Note: the PDK is modified. The flow below ran on ASAP7 with modified .lib files, in which the cells' delays, pin capacitances and power were randomly rescaled. The results are therefore not those of the original ASAP7. The other PDK files (.lef, .gds, wire RC) are unchanged.

--- src/rtl/reaction_ctrl_pkg.sv ---
// Package reaction_pkg: shared widths and state encoding for the reaction
// timer controller.
//   TIME_W  : width of time_ms / best_ms (holds 0..9999)
//   RAND_W  : number of rand_in bits added to the minimum delay
//   DELAY_W : width of the ARM delay counter (holds up to 1000 + 4095)
//   state_e : FSM encoding, also exported on the state output
package reaction_pkg;

  localparam int TIME_W  = 14;
  localparam int RAND_W  = 12;
  localparam int DELAY_W = 13;

  typedef enum logic [2:0] {
    ST_IDLE = 3'd0,
    ST_ARM  = 3'd1,
    ST_GO   = 3'd2,
    ST_DONE = 3'd3,
    ST_FOUL = 3'd4
  } state_e;

endpackage

--- src/rtl/reaction_ctrl_edge_detect.sv ---
// edge_detect: one-bit rising-edge detector.
//   clk, rst : clock and synchronous active-high reset
//   d_i      : synchronized level input
//   rise_o   : high for the clk in which d_i is high and was low before
// The history register resets to 1 so a level held high through reset is
// not reported as an edge until it has been released and pressed again.
module edge_detect (
  input  logic clk,
  input  logic rst,
  input  logic d_i,
  output logic rise_o
);

  logic hist_q;

  always_ff @(posedge clk) begin
    if (rst) begin
      hist_q <= 1'b1;
    end else begin
      hist_q <= d_i;
    end
  end

  assign rise_o = d_i & ~hist_q;

endmodule

--- src/rtl/reaction_ctrl.sv ---
// reaction_ctrl: reaction-time game controller.
//   clk, rst   : clock, synchronous active-high reset
//   tick       : 1 ms enable pulse, one clk wide
//   rand_in    : free-running LFSR value; low 12 bits extend the wait
//   start_btn  : start level (press = rising edge)
//   stop_btn   : stop level (press = rising edge)
//   led_go     : high while in GO
//   count_en   : high while in GO, enables the external BCD counter
//   count_clr  : one-clk pulse on each entry to ARM
//   time_ms    : elapsed / result time in ms
//   best_ms    : best valid result since reset (MAX_COUNT when none)
//   foul       : high while in FOUL
//   state      : current FSM state (IDLE=0 ARM=1 GO=2 DONE=3 FOUL=4)
// Every output is a register or a pure decode of the state register.
module reaction_ctrl
  import reaction_pkg::*;
#(
  parameter int MIN_DELAY_MS = 1000,
  parameter int MAX_COUNT    = 9999
) (
  input  logic              clk,
  input  logic              rst,
  input  logic              tick,
  input  logic [14:0]       rand_in,
  input  logic              start_btn,
  input  logic              stop_btn,
  output logic              led_go,
  output logic              count_en,
  output logic              count_clr,
  output logic [TIME_W-1:0] time_ms,
  output logic [TIME_W-1:0] best_ms,
  output logic              foul,
  output logic [2:0]        state
);

  localparam logic [TIME_W-1:0]  MAX_T   = TIME_W'(MAX_COUNT);
  localparam logic [DELAY_W-1:0] MIN_DLY = DELAY_W'(MIN_DELAY_MS);

  state_e             state_q, state_d;
  logic [DELAY_W-1:0] delay_q, delay_d;
  logic [TIME_W-1:0]  time_q,  time_d;
  logic [TIME_W-1:0]  best_q,  best_d;
  logic               clr_q,   clr_d;
  logic               start_rise, stop_rise;
  logic [DELAY_W-1:0] delay_load;
  logic               unused_rand_hi;

  edge_detect u_start_ed (
    .clk    (clk),
    .rst    (rst),
    .d_i    (start_btn),
    .rise_o (start_rise)
  );

  edge_detect u_stop_ed (
    .clk    (clk),
    .rst    (rst),
    .d_i    (stop_btn),
    .rise_o (stop_rise)
  );

  // Only the low bits of the LFSR set the random part of the wait.
  assign delay_load     = MIN_DLY + DELAY_W'(rand_in[RAND_W-1:0]);
  assign unused_rand_hi = ^rand_in[14:RAND_W];

  always_ff @(posedge clk) begin
    if (rst) begin
      state_q <= ST_IDLE;
      delay_q <= '0;
      time_q  <= '0;
      best_q  <= MAX_T;
      clr_q   <= 1'b0;
    end else begin
      state_q <= state_d;
      delay_q <= delay_d;
      time_q  <= time_d;
      best_q  <= best_d;
      clr_q   <= clr_d;
    end
  end

  always_comb begin
    state_d = state_q;
    delay_d = delay_q;
    time_d  = time_q;
    best_d  = best_q;
    clr_d   = 1'b0;
    case (state_q)
      ST_IDLE, ST_DONE, ST_FOUL: begin
        if (start_rise) begin
          state_d = ST_ARM;
          delay_d = delay_load;
          time_d  = '0;
          clr_d   = 1'b1;
        end
      end
      ST_ARM: begin
        // A stop press beats a coincident final tick: it is a foul.
        if (stop_rise) begin
          state_d = ST_FOUL;
          time_d  = '0;
        end else if (tick) begin
          if (delay_q <= DELAY_W'(1)) begin
            delay_d = '0;
            state_d = ST_GO;
          end else begin
            delay_d = delay_q - DELAY_W'(1);
          end
        end
      end
      ST_GO: begin
        // Stop wins over a coincident tick, so that tick is not counted.
        if (stop_rise) begin
          state_d = ST_DONE;
          if (time_q < best_q) begin
            best_d = time_q;
          end
        end else if (time_q >= MAX_T) begin
          // Saturated without a stop: not a valid result, best untouched.
          state_d = ST_DONE;
        end else if (tick) begin
          time_d = time_q + TIME_W'(1);
        end
      end
      default: begin
        state_d = ST_IDLE;
        time_d  = '0;
      end
    endcase
  end

  assign led_go    = (state_q == ST_GO);
  assign count_en  = (state_q == ST_GO);
  assign foul      = (state_q == ST_FOUL);
  assign count_clr = clr_q;
  assign time_ms   = time_q;
  assign best_ms   = best_q;
  assign state     = state_q;

endmodule

--- config.mk ---
export PLATFORM = asap7
export DESIGN_NAME = reaction_ctrl
export DESIGN_NICKNAME = d
export VERILOG_FILES = /design/src/rtl/reaction_ctrl_pkg.sv /design/src/rtl/reaction_ctrl_edge_detect.sv /design/src/rtl/reaction_ctrl.sv
export SDC_FILE = /design/constraint.sdc
export NUM_CORES = 1
export LEC_CHECK = 0
export ABC_AREA = 1
export BUFFER_PORTS_ARGS = -buffer_cell BUFx3_ASAP7_75t_R
export CAP_MARGIN = 0
export CORE_MARGIN = 1
export CORE_UTILIZATION = 50
export CORNER = TC
export DETAILED_ROUTE_END_ITERATION = 10
export GPL_ROUTABILITY_DRIVEN = 1
export GPL_TIMING_DRIVEN = 0
export HOLD_SLACK_MARGIN = 15.0
export PLACE_DENSITY_LB_ADDON = 0.3
export RECOVER_POWER = 50
export SYNTH_ARGS = -nofsm -noshare
export SYNTH_HDL_FRONTEND = slang
export SYNTH_SLANG_ARGS = --single-unit
export TC_NLDM_LIB_FILES = /design/modified/asap7sc7p5t_AO_RVT_TT_nldm_211120.lib /design/modified/asap7sc7p5t_INVBUF_RVT_TT_nldm_220122.lib /design/modified/asap7sc7p5t_OA_RVT_TT_nldm_211120.lib /design/modified/asap7sc7p5t_SIMPLE_RVT_TT_nldm_211120.lib /design/modified/asap7sc7p5t_SEQ_RVT_TT_nldm_220123.lib
--- constraint.sdc ---
# times in ps, capacitances in fF
create_clock -name clk -period 1069 [get_ports clk]
set_input_delay 213.8 -clock clk [delete_from_list [all_inputs] [get_ports clk]]
set_output_delay 213.8 -clock clk [all_outputs]
set_load 10 [all_outputs]
--- asap7_excerpts/config.mk ---
# Some lines of asap7/config.mk
# A value set with ?= is a default, which the design's own settings replace.
export DONT_USE_CELLS          = *x1p*_ASAP7* *xp*_ASAP7*
export DONT_USE_CELLS          += SDF* ICG*
export MIN_ROUTING_LAYER       ?= M2
export MIN_CLK_ROUTING_LAYER   ?= M4
export MAX_ROUTING_LAYER       ?= M7
--- asap7_excerpts/tech.lef ---
# Some lines of asap7/lef/asap7_tech_1x_201209.lef
LAYER M1
  TYPE ROUTING ;
  DIRECTION VERTICAL ;
  PITCH 0.036 ;
  WIDTH 0.018 ;
END M1
LAYER M2
  TYPE ROUTING ;
  DIRECTION HORIZONTAL ;
  WIDTH 0.018 ;
  PITCH 0.045 0.036 ;
END M2
LAYER M3
  TYPE ROUTING ;
  DIRECTION VERTICAL ;
  PITCH 0.036 ;
  WIDTH 0.018 ;
END M3
LAYER M4
  TYPE ROUTING ;
  DIRECTION HORIZONTAL ;
  PITCH 0.048 ;
  WIDTH 0.024 ;
END M4
LAYER M5
  TYPE ROUTING ;
  DIRECTION VERTICAL ;
  PITCH 0.048 ;
  WIDTH 0.024 ;
END M5
LAYER M6
  TYPE ROUTING ;
  DIRECTION HORIZONTAL ;
  PITCH 0.064 ;
  WIDTH 0.032 ;
END M6
LAYER M7
  TYPE ROUTING ;
  DIRECTION VERTICAL ;
  PITCH 0.064 ;
  WIDTH 0.032 ;
  TYPE ROUTING ;
  DIRECTION VERTICAL ;
END M7
# Some lines of asap7/lef/asap7sc7p5t_28_R_1x_220121a.lef
SITE asap7sc7p5t
  CLASS CORE ;
  SIZE 0.054 BY 0.270 ;
END asap7sc7p5t
--- asap7_excerpts/setRC.tcl ---
# Some lines of asap7/setRC.tcl
# Resistance in kohm and capacitance in fF, per um of wire. Final timing uses extracted values instead.
set_layer_rc -layer M2 -resistance 4.62311E-02 -capacitance 1.84542E-01
set_layer_rc -layer M3 -resistance 3.63251E-02 -capacitance 1.53955E-01
set_layer_rc -layer M4 -resistance 2.03083E-02 -capacitance 1.89434E-01
set_layer_rc -layer M5 -resistance 1.93005E-02 -capacitance 1.71593E-01
set_layer_rc -layer M6 -resistance 1.18619E-02 -capacitance 1.76146E-01
set_layer_rc -layer M7 -resistance 1.25311E-02 -capacitance 1.47030E-01
set_wire_rc -signal -resistance 3.23151E-02 -capacitance 1.73323E-01
set_wire_rc -clock -resistance 5.13971E-02 -capacitance 1.44549E-01
--- asap7_excerpts/modified/cells.lib ---
/* Modified .lib (not the original ASAP7 values) */
/* Excerpt of the modified library that the flow read. Cells: for some kinds of gate, the type with
   the most instances after synthesis of run 1. Some cells of the worst setup path after layout of
   run 1 are included. Some of that path's arcs have their delay table, with only the index points
   near the path's slews and loads. Further tables are examples, with their first few index points
   only. All files have the units and conditions of the first. Everything else is left out. */
/* /design/modified/asap7sc7p5t_AO_RVT_TT_nldm_211120.lib (modified) */
library (asap7sc7p5t_AO_RVT_TT_nldm_211120) {
  delay_model : table_lookup;
  capacitive_load_unit (1,ff);
  leakage_power_unit : "1pW";
  time_unit : "1ps";
  voltage_unit : "1V";
  nom_voltage : 0.7;
  lu_table_template (delay_template_7x7_x1) {
    variable_1 : input_net_transition;
    variable_2 : total_output_net_capacitance;
  }
  power_lut_template (power_template_7x7_x1) {
    variable_1 : input_transition_time;
    variable_2 : total_output_net_capacitance;
  }
  cell (AOI21x1_ASAP7_75t_R) {
    area : 0.11664;
    leakage_power () {
      value : 157.429;
    }
    pin (Y) {
      direction : output;
      function : "(!A1 * !B) + (!A2 * !B)";
      timing () {
        related_pin : "A1";
        timing_sense : negative_unate;
        timing_type : combinational;
        cell_rise (delay_template_7x7_x1) {
          index_1 ("5, 10, 20");
          index_2 ("0.36, 0.72, 1.44");
          values ( \
            "10.9379, 12.9834, 16.9139", \
            "12.6075, 14.6336, 18.5875", \
            "15.0986, 17.5376, 21.9316" \
          );
        }
      }
      internal_power () {
        related_pin : "B";
        when : "(!A1 * !A2)";
        rise_power (power_template_7x7_x1) {
          index_1 ("5, 10");
          index_2 ("0.36, 0.72");
          values ( \
            "0.459119, 0.466263", \
            "0.448721, 0.457606" \
          );
        }
      }
    }
    pin (A1) {
      direction : input;
      capacitance : 1.24602;
      rise_capacitance : 1.23069;
      fall_capacitance : 1.24602;
    }
    pin (A2) {
      direction : input;
      capacitance : 1.07888;
      rise_capacitance : 1.07888;
      fall_capacitance : 1.07796;
    }
    pin (B) {
      direction : input;
      capacitance : 1.27049;
      rise_capacitance : 1.27049;
      fall_capacitance : 1.26829;
    }
  }
}
/* /design/modified/asap7sc7p5t_INVBUF_RVT_TT_nldm_220122.lib (modified) */
library (asap7sc7p5t_INVBUF_RVT_TT_nldm_211120) {
  lu_table_template (delay_template_7x7_x1) {
    variable_1 : input_net_transition;
    variable_2 : total_output_net_capacitance;
  }
  cell (BUFx2_ASAP7_75t_R) {
    area : 0.0729;
    leakage_power () {
      value : 215.553;
    }
    pin (Y) {
      direction : output;
      function : "A";
      timing () {
        related_pin : "A";
        timing_sense : positive_unate;
        timing_type : combinational;
        cell_fall (delay_template_7x7_x1) {
          index_1 ("20, 40, 80");
          index_2 ("1.44, 2.88, 5.76");
          values ( \
            "46.7152, 52.5654, 62.7504", \
            "59.3317, 65.5063, 75.8632", \
            "76.7352, 83.3876, 94.2776" \
          );
        }
      }
    }
    pin (A) {
      direction : input;
      capacitance : 0.55565;
      rise_capacitance : 0.55565;
      fall_capacitance : 0.555599;
    }
  }
  cell (BUFx3_ASAP7_75t_R) {
    area : 0.08748;
    pin (Y) {
      direction : output;
      function : "A";
      timing () {
        related_pin : "A";
        timing_sense : positive_unate;
        timing_type : combinational;
        cell_fall (delay_template_7x7_x1) {
          index_1 ("10, 20, 40, 80, 160");
          index_2 ("5.76, 11.52, 23.04");
          values ( \
            "47.6743, 60.7526, 85.6395", \
            "54.8267, 67.5732, 92.4371", \
            "67.4591, 80.586, 105.216", \
            "85.0505, 98.6264, 123.498", \
            "109.365, 123.465, 148.727" \
          );
        }
      }
    }
    pin (A) {
      direction : input;
      capacitance : 0.654774;
      rise_capacitance : 0.654774;
      fall_capacitance : 0.654749;
    }
  }
  cell (INVx1_ASAP7_75t_R) {
    area : 0.04374;
    leakage_power () {
      value : 61.3906;
    }
    pin (Y) {
      direction : output;
      function : "!A";
      timing () {
        related_pin : "A";
        timing_sense : negative_unate;
        timing_type : combinational;
        cell_fall (delay_template_7x7_x1) {
          index_1 ("160, 320");
          index_2 ("2.88, 5.76");
          values ( \
            "74.534, 107.064", \
            "98.423, 143.352" \
          );
        }
      }
    }
    pin (A) {
      direction : input;
      capacitance : 0.700519;
      rise_capacitance : 0.700519;
      fall_capacitance : 0.700201;
    }
  }
  cell (INVx4_ASAP7_75t_R) {
    area : 0.08748;
    pin (Y) {
      direction : output;
      function : "!A";
      timing () {
        related_pin : "A";
        timing_sense : negative_unate;
        timing_type : combinational;
        cell_fall (delay_template_7x7_x1) {
          index_1 ("40, 80, 160");
          index_2 ("2.88, 5.76, 11.52");
          values ( \
            "21.3152, 29.2404, 40.9774", \
            "27.7481, 38.7176, 55.0108", \
            "35.8191, 50.8316, 73.2586" \
          );
        }
      }
    }
    pin (A) {
      direction : input;
      capacitance : 2.64019;
      rise_capacitance : 2.63979;
      fall_capacitance : 2.64019;
    }
  }
}
/* /design/modified/asap7sc7p5t_OA_RVT_TT_nldm_211120.lib (modified) */
library (asap7sc7p5t_OA_RVT_TT_nldm_211120) {
  lu_table_template (delay_template_7x7_x1) {
    variable_1 : input_net_transition;
    variable_2 : total_output_net_capacitance;
  }
  cell (OAI21x1_ASAP7_75t_R) {
    area : 0.11664;
    leakage_power () {
      value : 173.705;
    }
    pin (Y) {
      direction : output;
      function : "(!A1 * !A2) + (!B)";
      timing () {
        related_pin : "A1";
        timing_sense : negative_unate;
        timing_type : combinational;
        cell_rise (delay_template_7x7_x1) {
          index_1 ("5, 10, 20");
          index_2 ("0.72, 1.44");
          values ( \
            "19.8367, 25.3083", \
            "22.7493, 28.2758", \
            "28.7908, 34.6042" \
          );
        }
      }
    }
    pin (A1) {
      direction : input;
      capacitance : 1.03453;
      rise_capacitance : 1.03453;
      fall_capacitance : 1.02026;
    }
    pin (A2) {
      direction : input;
      capacitance : 0.885822;
      rise_capacitance : 0.885822;
      fall_capacitance : 0.885752;
    }
    pin (B) {
      direction : input;
      capacitance : 1.16314;
      rise_capacitance : 1.16115;
      fall_capacitance : 1.16314;
    }
  }
}
/* /design/modified/asap7sc7p5t_SIMPLE_RVT_TT_nldm_211120.lib (modified) */
library (asap7sc7p5t_SIMPLE_RVT_TT_nldm_211120) {
  lu_table_template (delay_template_7x7_x1) {
    variable_1 : input_net_transition;
    variable_2 : total_output_net_capacitance;
  }
  power_lut_template (power_template_7x7_x1) {
    variable_1 : input_transition_time;
    variable_2 : total_output_net_capacitance;
  }
  cell (AND3x1_ASAP7_75t_R) {
    area : 0.08748;
    leakage_power () {
      value : 91.6916;
    }
    pin (Y) {
      direction : output;
      function : "(A * B * C)";
      timing () {
        related_pin : "A";
        timing_sense : positive_unate;
        timing_type : combinational;
        cell_rise (delay_template_7x7_x1) {
          index_1 ("5, 10, 20");
          index_2 ("0.72, 1.44, 2.88");
          values ( \
            "29.3503, 34.4187, 43.0866", \
            "31.0867, 36.2185, 44.7868", \
            "34.9272, 39.9115, 48.5643" \
          );
        }
      }
    }
    pin (A) {
      direction : input;
      capacitance : 0.57796;
      rise_capacitance : 0.57732;
      fall_capacitance : 0.57796;
    }
    pin (B) {
      direction : input;
      capacitance : 0.541955;
      rise_capacitance : 0.541955;
      fall_capacitance : 0.530279;
    }
    pin (C) {
      direction : input;
      capacitance : 0.541244;
      rise_capacitance : 0.541244;
      fall_capacitance : 0.528491;
    }
  }
  cell (MAJx2_ASAP7_75t_R) {
    area : 0.13122;
    leakage_power () {
      value : 222.204;
    }
    pin (Y) {
      direction : output;
      function : "(A * B) + (A * C) + (B * C)";
      timing () {
        related_pin : "A";
        timing_sense : positive_unate;
        timing_type : combinational;
        cell_rise (delay_template_7x7_x1) {
          index_1 ("5, 10, 20");
          index_2 ("1.44, 2.88, 5.76");
          values ( \
            "28.3484, 33.3788, 41.9199", \
            "30.2782, 35.2985, 43.8392", \
            "34.5097, 39.5104, 48.0501" \
          );
        }
      }
    }
    pin (A) {
      direction : input;
      capacitance : 0.496023;
      rise_capacitance : 0.495721;
      fall_capacitance : 0.496023;
    }
    pin (B) {
      direction : input;
      capacitance : 0.935999;
      rise_capacitance : 0.928579;
      fall_capacitance : 0.935999;
    }
    pin (C) {
      direction : input;
      capacitance : 0.795978;
      rise_capacitance : 0.795978;
      fall_capacitance : 0.795288;
    }
  }
  cell (NAND2x1_ASAP7_75t_R) {
    area : 0.08748;
    leakage_power () {
      value : 110.395;
    }
    pin (Y) {
      direction : output;
      function : "(!A) + (!B)";
      internal_power () {
        related_pin : "B";
        rise_power (power_template_7x7_x1) {
          index_1 ("5, 10, 20");
          index_2 ("0.72, 1.44, 2.88");
          values ( \
            "0.250125, 0.260074, 0.268133", \
            "0.240284, 0.24808, 0.257097", \
            "0.23055, 0.236482, 0.245466" \
          );
        }
      }
    }
    pin (A) {
      direction : input;
      capacitance : 0.81195;
      rise_capacitance : 0.81195;
      fall_capacitance : 0.782256;
    }
    pin (B) {
      direction : input;
      capacitance : 0.812071;
      rise_capacitance : 0.810851;
      fall_capacitance : 0.812071;
    }
  }
  cell (NAND3x1_ASAP7_75t_R) {
    area : 0.16038;
    pin (Y) {
      direction : output;
      function : "(!A) + (!B) + (!C)";
      timing () {
        related_pin : "A";
        timing_sense : negative_unate;
        timing_type : combinational;
        cell_rise (delay_template_7x7_x1) {
          index_1 ("40, 80");
          index_2 ("11.52, 23.04");
          values ( \
            "81.1581, 137.318", \
            "99.813, 155.109" \
          );
        }
      }
    }
    pin (A) {
      direction : input;
      capacitance : 1.06074;
      rise_capacitance : 1.05984;
      fall_capacitance : 1.06074;
    }
    pin (B) {
      direction : input;
      capacitance : 1.03347;
      rise_capacitance : 1.03347;
      fall_capacitance : 0.989879;
    }
    pin (C) {
      direction : input;
      capacitance : 0.99056;
      rise_capacitance : 0.99056;
      fall_capacitance : 0.942852;
    }
  }
  cell (NOR2x1_ASAP7_75t_R) {
    area : 0.08748;
    leakage_power () {
      value : 83.7041;
    }
    pin (Y) {
      direction : output;
      function : "(!A * !B)";
      timing () {
        related_pin : "A";
        timing_sense : negative_unate;
        timing_type : combinational;
        cell_rise (delay_template_7x7_x1) {
          index_1 ("5, 10, 20");
          index_2 ("0.72, 1.44");
          values ( \
            "14.0542, 18.3027", \
            "16.3311, 20.6131", \
            "19.9461, 24.711" \
          );
        }
      }
    }
    pin (A) {
      direction : input;
      capacitance : 1.17159;
      rise_capacitance : 1.12758;
      fall_capacitance : 1.17159;
    }
    pin (B) {
      direction : input;
      capacitance : 1.1901;
      rise_capacitance : 1.1901;
      fall_capacitance : 1.18721;
    }
  }
  cell (OR2x2_ASAP7_75t_R) {
    area : 0.08748;
    leakage_power () {
      value : 171.212;
    }
    pin (Y) {
      direction : output;
      function : "(A) + (B)";
      timing () {
        related_pin : "A";
        timing_sense : positive_unate;
        timing_type : combinational;
        cell_rise (delay_template_7x7_x1) {
          index_1 ("5, 10, 20");
          index_2 ("1.44, 2.88, 5.76");
          values ( \
            "30.0911, 35.5779, 45.3933", \
            "32.9602, 38.473, 48.2929", \
            "38.4368, 43.8785, 53.6943" \
          );
        }
      }
    }
    pin (A) {
      direction : input;
      capacitance : 0.430709;
      rise_capacitance : 0.421139;
      fall_capacitance : 0.430709;
    }
    pin (B) {
      direction : input;
      capacitance : 0.442649;
      rise_capacitance : 0.442649;
      fall_capacitance : 0.441625;
    }
  }
  cell (XOR2x2_ASAP7_75t_R) {
    area : 0.16038;
    leakage_power () {
      value : 236.902;
    }
    pin (Y) {
      direction : output;
      function : "(A * !B) + (!A * B)";
      timing () {
        related_pin : "A";
        timing_sense : positive_unate;
        timing_type : combinational;
        when : "!B";
        cell_rise (delay_template_7x7_x1) {
          index_1 ("5, 10, 20");
          index_2 ("1.44, 2.88, 5.76");
          values ( \
            "37.8516, 44.2711, 55.273", \
            "39.8338, 46.2489, 57.2506", \
            "43.5092, 49.8944, 60.8577" \
          );
        }
      }
    }
    pin (A) {
      direction : input;
      capacitance : 0.782711;
      rise_capacitance : 0.713275;
      fall_capacitance : 0.782711;
    }
    pin (B) {
      direction : input;
      capacitance : 0.826226;
      rise_capacitance : 0.826226;
      fall_capacitance : 0.819686;
    }
  }
}
/* /design/modified/asap7sc7p5t_SEQ_RVT_TT_nldm_220123.lib (modified) */
library (asap7sc7p5t_SEQ_RVT_TT_nldm_220123) {
  lu_table_template (delay_template_7x7) {
    variable_1 : input_net_transition;
    variable_2 : total_output_net_capacitance;
  }
  power_lut_template (passive_power_template_7x1) {
    variable_1 : input_transition_time;
  }
  cell (DFFHQNx1_ASAP7_75t_R) {
    area : 0.2916;
    leakage_power () {
      value : 261.9;
    }
    pin (QN) {
      direction : output;
      function : "IQN";
      timing () {
        related_pin : "CLK";
        timing_sense : non_unate;
        timing_type : rising_edge;
        cell_rise (delay_template_7x7) {
          index_1 ("20, 40, 80");
          index_2 ("2.88, 5.76, 11.52, 23.04");
          values ( \
            "133.901, 161.447, 210.37, 304.87", \
            "145.097, 172.634, 221.585, 316.052", \
            "160.483, 188.029, 236.969, 331.442" \
          );
        }
      }
    }
    pin (CLK) {
      direction : input;
      capacitance : 0.408273;
      rise_capacitance : 0.408042;
      fall_capacitance : 0.408273;
      internal_power () {
        when : "(!D * !QN)";
        fall_power (passive_power_template_7x1) {
          index_1 ("5, 10");
          values ( \
            "0.682866, 0.678782" \
          );
        }
      }
    }
    pin (D) {
      direction : input;
      capacitance : 0.480587;
      rise_capacitance : 0.480587;
      fall_capacitance : 0.477907;
    }
    ff (IQN,IQNN) {
      clocked_on : "CLK";
      next_state : "!D";
    }
  }
}
# results with the modified .lib
# == The excerpt's cells in the synthesized netlist of run 1 ==
# synth_cells_by_type
cell_type,n,area_um2
NAND2x1,117,10.235
AOI21x1,50,5.832
DFFHQNx1,47,13.705
INVx1,47,2.056
NAND3x1,44,7.057
NOR2x1,22,1.925
AND3x1,14,1.225
XOR2x2,12,1.925
BUFx2,8,0.583
BUFx3,6,0.525
MAJx2,5,0.656
OR2x2,5,0.437
OAI21x1,4,0.467
INVx4,1,0.087
other types (19),76,8.908
all cells,458,55.623

# == Worst setup path after layout of run 1, arc by arc ==
# Loads are pin plus wire capacitance. Wire resistance can move a delay away from a plain table lookup.
# layout_launch
path_type,reg2out
launch_clock_arrival_ps,120.0
# layout_arcs
cell_type,arc,edge_in_out,wire_delay_in_ps,in_slew_ps,load_fF,cell_delay_ps
DFFHQNx1,CLK -> QN,rise -> rise,0.0,76.5,6.69,194.3
INVx4,A -> Y,rise -> fall,0.5,145.7,3.74,38.5
NAND3x1,A -> Y,fall -> rise,0.3,51.0,13.31,93.5
INVx1,A -> Y,rise -> fall,3.1,176.7,3.05,79.0
BUFx3,A -> Y,fall -> fall,0.2,95.3,8.43,95.3
BUFx2,A -> Y,fall -> fall,1.1,53.2,0.88,62.6
BUFx3,A -> Y,fall -> fall,0.1,18.5,10.18,63.0
# layout_capture
t_arrival_ps,752.5
required_time_ps,855.2
slack_ps,102.7

# results with the modified .lib
==> reports/metrics.cfg, run 1 <==
[placed_design]
place_area_um2 = 62.2
pre_cts_slack_ps = 307
gp_congestion = 0.535
hpwl_um = 787
numPortBuffers = 50

[power]
p_comb_frac = 0.516
power_leakage_uw = 0.0708
p_total_uw = 227
seq_power_share = 0.351
intPower_uw = 143
p_clk_frac = 0.132
ir_worst_vdd_mv = 1.54
swShare = 0.370
power.density_nw_per_um2 = 3660
p_switching_uw = 83.7

[clock_network]
clkTransAtPathRegs_ps = 77
postCtsSetupRepairBufs = 0
cts-root-buf = BUFx2
numCtsBuffers = 5
cts_sinks = 47
cts_hold_buf = 0
htreeDepth = 2
cts_tree = done
cts_resized = 0
cts_buffer_depth = 2
clock_latency_ps = 120

[flow_run]
maxCapViolations = 0

[floorplan]
start_util = 0.518
core_um2 = 107
fp.dieW_um = 12.5
die_h_um = 12.5
dieArea_um2 = 157
ios = 55
row_count = 38

[worst_hold_path]
min-delay-start = rand_in[0]
hold_end = delay_q[0]
hold_path_class = in2reg
worstHoldPathCells = 3

[global_route]
groute.usage.overall = 0.0793
grt_pass1_vias = 3721
grt_pass1_wl_um = 1680
grt_max_degree = 14
grt_overflow_total = 0

[sta]
finalSetupViolCount = 0
setup_slack_ps = 103
hold_viol = 0
finalSetupTns_ps = 0
rsz0062_at_grt = no
max-slew-margin-rel = 0.398
max_freq_mhz = 1030
worst_pin_slew_ps = 193
clock_skew_ps = 11.5
period_share = 0.904
slew_viol_final = 0
fin_crit_ps = 966

[worst_setup_path]
rr_worst_depth = 9
crit_fanout = 11
cp.arrival_ps = 753
cp.depth = 6
end_kind = output pin
ff2ff_setup_slack_ps = 317
crit_required_ps = 855
max_stage_delay_ps = 194
timing.rr.end = delay_q[7]
crit_family = buffers and inverters
crit_type = reg2out
reg2reg_from = state[0]
cp_cell_sequence = INVx4, NAND3x1, INVx1, BUFx3, BUFx2, BUFx3
startpoint_type = flip-flop
crit_buf_inv = 5
cpMostUsedCell = BUFx3
critPathSlowestCell = DFFHQNx1

[layout]
area_delta_synth_final_pct = 11.1
final_cell_mix = NAND2x1, AOI21x1, INVx1
num-fill-cells = 632
finish.net_count = 535
multi_input_area_um2 = 36.5
n_antenna_cell = 0
design_area_um2 = 61.8
layout_commonest_cell = NAND2x1
seq_area_um2 = 13.7
drive_gt1_frac = 0.264

[yosys]
synthFlopType = DFFHQNx1
synthArstFlopShare = 0
syn_nets = 478
synth_cell_types = 33
synth_seq_cells = 47
synth_warnings = 1
avgSynthCellArea_um2 = 0.121
syn_area_um2 = 55.6
synth_seq_area_share = 0.246
synthCells = 458

[drt]
routed_wl_um = 992
via_per_inst = 6.30
drc = 0
firstDrtPassIters = 3
wl_per_cell_um = 1.68
drt_iter0_markers = 67
via_count = 3729
ant_nets = 0

[outcome]
status = finished clean

## logic make-up (layout without fill, tap and decap cells)
kind of cell,count (synthesis),in the layout,share of synthesized area
AOI/OAI and AO/OA,78,78,0.160
xor gates and xnor gates,18,18,0.0519
DFF,47,47,0.246
and+or+nand+nor,231,231,0.440
buffers and inverters,79,137,0.0899
adders and majority gates,5,5,0.0118
## layer usage
metal / up-vias / wire length (µm) / part of all wire / global-route usage
M7: - / 0 / 0 / 0
M6: 0 / 0 / 0 / 0
M5: 0 / 26 / 0.026 / 0.0205
M4: 34 / 54 / 0.054 / 0.0223
M3: 128 / 497 / 0.50 / 0.164
M2: 2000 / 413 / 0.42 / 0.177
M1: 1567 / - / - / -
## sequential cells by signal, summed over array words and instances, names as in the netlist
signal and cells:
delay_q 13, best_ms 14, count_clr 1, u_stop_ed.hist_q 1
u_start_ed.hist_q 1, time_ms 14, state 3
## stage by stage
step,std cells,utilization,hold WS (ps)
after global routing,592,0.575,87.1
after global placement,584,0.579,129
after floorplan,458,-,121
final,592,0.575,100
after CTS,592,0.585,97.7
after detailed placement,584,0.579,125
## Yosys cell counts, types with 7 or more instances
cell type  instances  area [µm²]
AOI21x1           50        5.83
NAND3x1           44        7.06
XOR2x2            12        1.92
INVx2              7       0.408
DFFHQNx1          47        13.7
INVx1             47        2.06
NOR2x1            22        1.92
AO21x1            15        1.31
AND3x1            14        1.22
AND2x2            13        1.14
NAND2x1          117        10.2
BUFx2              8       0.583
## area by class of cell
| cell class | instances | share of cell area |
|---|---|---|
| clock buffer | 8 | 0.0106 |
| multi-input combinational | 332 | 0.590 |
| buffer | 21 | 0.0285 |
| timing repair buffer | 50 | 0.0679 |
| inverter | 58 | 0.0448 |
| tap | 76 | 0.0359 |
| sequential | 47 | 0.222 |
## power by group through the flow
stage	Clock (µW)	Combinational (µW)	Sequential (µW)
floorplan	0	109	81.6
global placement	0	122	82.3
detailed placement	0	123	82.5
CTS	30.5	124	79.7
global route	32.3	122	80.2
finish	30.0	117	79.5
## how the worst max path moves through the flow
stage | startpoint | endpoint | slack (ps)
finish | state[1] | led_go | 103
detailed placement | state[1] | led_go | 307
global placement | state[1] | led_go | 311
CTS | state[1] | led_go | 142
global route | state[1] | led_go | 64
floorplan | state[1] | led_go | 290
## worst min-delay path, delay by kind of cell
kind / cells / cell delay, ps
buffers and inverters: 1 / 28
AO/OA/AOI/OAI: 2 / 32
No activity file was read; power rests on OpenSTA's default activity.
==> run 2, diff against run 1 <==
ABC_AREA = not set   (was 1)
# results with the modified .lib
==> run 2 against run 1 <==
Compared with the run above:
- cell area shrank 14%
- maximum frequency grew 1.8%
- combinational power is 44% higher
- critical path type unchanged
==> reports/metrics.cfg, run 2 <==
[power]
intPower_uw = 192  ; +35%
ir_worst_vdd_mv = 1.85  ; +20%
swShare = 0.328  ; -0.0418
power_leakage_uw = 0.0675  ; -4.7%
p_switching_uw = 93.8  ; +12%
p_clk_frac = 0.121  ; -0.011
seq_power_share = 0.292  ; -0.059
p_comb_frac = 0.587  ; +0.071
power.density_nw_per_um2 = 5360  ; +46%

[drt]
wl_per_cell_um = 1.96  ; +17%
via_count = 3625  ; -2.8%
route.m4.wl_um = 112  ; +110%
firstDrtPassIters = 4  ; +1
drt-m2-wl_um = 388  ; -6.1%
wl_m3_um = 448  ; -9.9%
drt_iter0_markers = 115  ; +72%
drc = 0  ; unchanged
via_per_inst = 7.26  ; +15%
ant_nets = 0  ; unchanged
routed_wl_um = 977  ; -1.5%

[layout]
seq_area_um2 = 13.7  ; unchanged
design_area_um2 = 53.4  ; -14%
final_cell_mix = BUFx2, DFFHQNx1, INVx1
drive_gt1_frac = 0.429  ; +0.165
final_util = 0.588  ; +0.0128
n_antenna_cell = 0  ; unchanged
multi_input_area_um2 = 27.2  ; -25%
num-fill-cells = 530  ; -16%
area_delta_synth_final_pct = 14.1
layout_commonest_cell = BUFx2
finish.net_count = 448  ; -16%

[yosys]
synth_seq_cells = 47  ; unchanged
synth_seq_area_share = 0.293  ; +0.0465
synthTopCellsByCount = DFFHQNx1, INVx1, BUFx2
synth_compound_area_frac = 0.322  ; +0.162
synth_xor_area_frac = 0.0548  ; +0.00295
synth_cell_types = 41  ; +24%
synthAdderAreaFrac = 0  ; -0.0118
synth_area_leaders = DFFHQNx1, AOI21x1, OA211x2
synth_warnings = 1  ; unchanged
synth_top_area_frac = 0.293  ; +0.0465
yosys.cell_count.top_type = DFFHQNx1
synthCells = 371  ; -19%
synthArstFlopShare = 0  ; unchanged
synth-simple-area-share = 0.206  ; -0.234
yosys.area.top_type = DFFHQNx1
synth_comb_area_leader = compound AO/OA/AOI/OAI gates
synthFlopType = DFFHQNx1
avgSynthCellArea_um2 = 0.126  ; +3.8%
syn_nets = 391  ; -18%
syn_area_um2 = 46.8  ; -16%

[worst_setup_path]
crit_type = reg2out
max_stage_delay_ps = 171  ; -23 ps
critPathSlowestCell = DFFHQNx1
crit_fanout = 9  ; -2
crit_required_ps = 855  ; about the same
startpoint_type = flip-flop
end_kind = output pin
cp.arrival_ps = 735  ; -17 ps
cp_cell_sequence = INVx1, OR3x1, BUFx2, INVx1, BUFx2, BUFx3

[sta]
slew_viol_final = 0  ; unchanged
hold_viol = 0  ; unchanged
finalSetupTns_ps = 0  ; unchanged
clock_skew_ps = 10.8  ; -0.714 ps
setup_slack_ps = 120  ; +17.3 ps
rsz0062_at_grt = no
period_share = 0.888  ; -0.0162
fin_crit_ps = 949  ; -17.3 ps
max_freq_mhz = 1050  ; +1.8%
worst_pin_slew_ps = 151  ; -41.8 ps
finalSetupViolCount = 0  ; unchanged
max-slew-margin-rel = 0.528  ; +0.130
whs_ps = 116  ; +16.5 ps

[placed_design]
numPortBuffers = 50  ; unchanged
gp_congestion = 0.581  ; +8.5%
pre_cts_slack_ps = 331  ; +24.7 ps
place_area_um2 = 53.2  ; -14%
hpwl_um = 748  ; -5.0%

[global_route]
grt_max_degree = 14  ; unchanged
grt_overflow_total = 0  ; unchanged
grt_pass1_vias = 3360  ; -9.7%
grt_pass1_wl_um = 1570  ; -6.4%
groute.usage.overall = 0.0877  ; +0.00840

[floorplan]
row_count = 35  ; -7.9%
die_h_um = 11.7  ; -7.0%
ios = 55  ; unchanged
core_um2 = 90.8  ; -15%
dieArea_um2 = 136  ; -13%
start_util = 0.515  ; -0.00241
fp.dieW_um = 11.7  ; -7.0%

[clock_network]
postCtsSetupRepairBufs = 0  ; unchanged
cts-root-buf = BUFx2
cts_buffer_depth = 2  ; unchanged
cts_resized = 0  ; unchanged
clkTransAtPathRegs_ps = 74  ; -3 ps
clock_latency_ps = 118  ; -2 ps
htreeDepth = 2  ; unchanged
cts_hold_buf = 0  ; unchanged
cts_sinks = 47  ; unchanged
cts_tree = done
numCtsBuffers = 5  ; unchanged

[outcome]
status = finished clean

[worst_hold_path]
hold_path_class = in2reg

[flow_run]
maxCapViolations = 0  ; unchanged

run 2: critical path, delay by kind of cell, from the launching register on:
kind	cells	cell delay (ps)
buf+inv	5	376
simple gates	1	68
flops	1	171
run 2: power groups by stage:
stage	clock [µW]	sequential [µW]	combinational, µW
detailed placement	0	86.6	171
global placement	0	86.4	171
finish	34.7	83.5	168
floorplan	0	85.4	151
global route	37.0	84.1	173
CTS	35.3	83.8	172
run 2: logic make-up (layout without fill, tap and decap cells):
kind of cell,count (synthesis),count (layout)
AOI/OAI and AO/OA,124,124
and+or+nand+nor,104,104
xor gates and xnor gates,16,16
buffers and inverters,80,138
DFF,47,47
run 2: area by class of cell:
class,count,share of cell area
timing repair buffer,50,0.0776
multi-input combinational,244,0.510
inverter,44,0.0396
clock buffer,8,0.0147
buffer,36,0.0634
tap,70,0.0382
sequential,47,0.257
run 2: per-layer routing:
layer | part of all wire | GRT usage
M7 | 0 | 0
M3 | 0.46 | 0.167
M2 | 0.40 | 0.217
M6 | 0 | 0
M5 | 0.029 | 0.0214
M4 | 0.11 | 0.0213
run 2: per-stage QoR:
stage          total power [µW]  std cells
2_1_floorplan               237        371
3_3_place_gp                258        491
3_5_place_dp                258        491
4_1_cts                     291        499
5_1_grt                     294        499
6_report                    286        499
run 2: path summary, 6_finish.rpt:
path / start / endpoint / slack (ps) / depth (start not counted)
worst max-delay path: state[0] / led_go / 120 / 6
worst min-delay path: start_btn / u_start_ed.hist_q / 116 / 2
worst max register to register: time_ms[9] / best_ms[11] / 309 / 9
worst min register to register: delay_q[12] / delay_q[12] / 124 / 2
==> run 3, diff against run 2 <==
REMOVE_ABC_BUFFERS = 1   (was not set)
# results with the modified .lib
==> run 3 against run 2 <==
Compared with the run above:
- die area did not move
- first-iteration DRC count shrank 21%
- sequential power rose by 2.8%
- clock power shrank 4%
- highest routed layer unchanged
==> reports/metrics.cfg, run 3 (synthesized netlist as in run 2, its figures left out) <==
[layout]
seq_area_um2 = 13.7  ; unchanged
multi_input_area_um2 = 27.2  ; -0.16%
layout_commonest_cell = DFFHQNx1
area_delta_synth_final_pct = 7.11
drive_gt1_frac = 0.381  ; -0.0482
finish.net_count = 413  ; -7.8%
n_antenna_cell = 0  ; unchanged
final_cell_mix = DFFHQNx1, BUFx3, INVx1
num-fill-cells = 517  ; -2.5%

[worst_setup_path]
crit_end = led_go
crit_start = state[0]
crit_type = reg2out
reg2reg_from = state[1]
crit_fanout = 9  ; unchanged
startpoint_type = flip-flop
rr_worst_depth = 6  ; -3
ff2ff_setup_slack_ps = 305  ; -4 ps
timing.rr.end = best_ms[7]
end_kind = output pin
crit_required_ps = 855  ; about the same
cp.arrival_ps = 685  ; -50 ps

[clock_network]
cts_hold_buf = 0  ; unchanged
htreeDepth = 2  ; unchanged
cts_buffer_depth = 2  ; unchanged
clock_latency_ps = 119  ; about the same
cts_sinks = 47  ; unchanged
postCtsSetupRepairBufs = 0  ; unchanged
clkTransAtPathRegs_ps = 73  ; about the same
numCtsBuffers = 5  ; unchanged
cts_resized = 0  ; unchanged
cts_tree = done
cts-root-buf = BUFx2

[placed_design]
pre_cts_slack_ps = 366  ; +34.6 ps
numPortBuffers = 51  ; +2.0%
gp_congestion = 0.552  ; -5.0%
hpwl_um = 642  ; -14%

[sta]
rsz0062_at_grt = no
finalSetupTns_ps = 0  ; unchanged
max-slew-margin-rel = 0.240  ; -0.288
worst_pin_slew_ps = 243  ; +92.2 ps
finalSetupViolCount = 0  ; unchanged
period_share = 0.841  ; -0.0468
setup_slack_ps = 170  ; +50.0 ps
slew_viol_final = 0  ; unchanged
hold_viol = 0  ; unchanged
clock_skew_ps = 11.6  ; +0.814 ps
fin_crit_ps = 899  ; -50.0 ps
max_freq_mhz = 1110  ; +5.6%

[flow_run]
maxCapViolations = 0  ; unchanged

[power]
ir_worst_vdd_mv = 1.67  ; -9.5%
power.density_nw_per_um2 = 5430  ; +1.2%
power_leakage_uw = 0.0574  ; -15%

[drt]
route.m4.wl_um = 85  ; -24%
routed_wl_um = 881  ; -9.8%
via_count = 3384  ; -6.6%
firstDrtPassIters = 4  ; unchanged
ant_nets = 0  ; unchanged
via_per_inst = 7.29  ; +0.39%
drc = 0  ; unchanged
wl_m3_um = 432  ; -3.6%
wl_per_cell_um = 1.90  ; -3.0%
drt_iter0_markers = 91  ; -21%
drt-m2-wl_um = 341  ; -12%

[global_route]
grt_max_degree = 42  ; +28
m4_usage = 0.0304  ; +0.00916
grt-busiest-layer = M2
grtUsagem3 = 0.162  ; -0.00429
grt_pass1_wl_um = 1460  ; -7.5%
grt_util_m2 = 0.179  ; -0.0377
grt_overflow_total = 0  ; unchanged
groute.usage.overall = 0.0805  ; -0.00723
grt_pass1_vias = 3169  ; -5.7%

[floorplan]
core_um2 = 90.8  ; unchanged
fp.dieW_um = 11.7  ; unchanged
start_util = 0.515  ; unchanged
ios = 55  ; unchanged
die_h_um = 11.7  ; unchanged
row_count = 35  ; unchanged
dieArea_um2 = 136  ; unchanged

[outcome]
status = finished clean

[worst_hold_path]
hold_path_class = in2reg

## run 3: layer usage
| metal | vias up | part of all wire |
|---|---|---|
| M7 | - | 0 |
| M6 | 0 | 0 |
| M5 | 0 | 0.025 |
| M4 | 27 | 0.096 |
| M3 | 174 | 0.49 |
| M2 | 1826 | 0.39 |
| M1 | 1357 | - |
## run 3: critical path, cell delays in order, from the launching register on
cell and delay [ps]:
DFFHQNx1 169, INVx1 70, OR3x1 103, INVx1 116
BUFx3 108
## run 3: area by class of cell
type	instances	area share
clock buffer	7	0.0137
inverter	44	0.0434
multi-input combinational	244	0.542
clock inverter	1	0.00116
sequential	47	0.273
tap	70	0.0407
timing repair buffer	51	0.0852
## run 3: per-stage QoR
stage                     cell area (µm²)  hold slack, ps  cells  power, µW  utilization
after CTS                            50.4             113    464        273        0.555
after detailed placement             49.6             128    456        242        0.547
after global placement               49.6             127    456        241        0.547
after floorplan                      43.1             119    335        220            -
final                                50.1             117    464        272        0.552
after global routing                 50.1             106    464        280        0.552
## run 3: worst min-delay path by stage
stage                 from               end  slack [ps]  depth (start not counted)
6_report          stop_btn  u_stop_ed.hist_q         117                          2
5_1_grt           stop_btn  u_stop_ed.hist_q         106                          2
4_1_cts           stop_btn  u_stop_ed.hist_q         113                          2
3_5_place_dp   delay_q[12]       delay_q[12]         128                          2
3_3_place_gp   delay_q[12]       delay_q[12]         127                          2
2_1_floorplan  delay_q[12]       delay_q[12]         119                          2
## run 3: where the power goes
| group | total [µW] | leakage [µW] | internal [µW] | switching [µW] |
|---|---|---|---|---|
| clock network | 33.4 | 0.00130 | 17.6 | 15.7 |
| logic | 153 | 0.0444 | 87.2 | 65.4 |
| registers | 85.8 | 0.0118 | 75.7 | 10.1 |
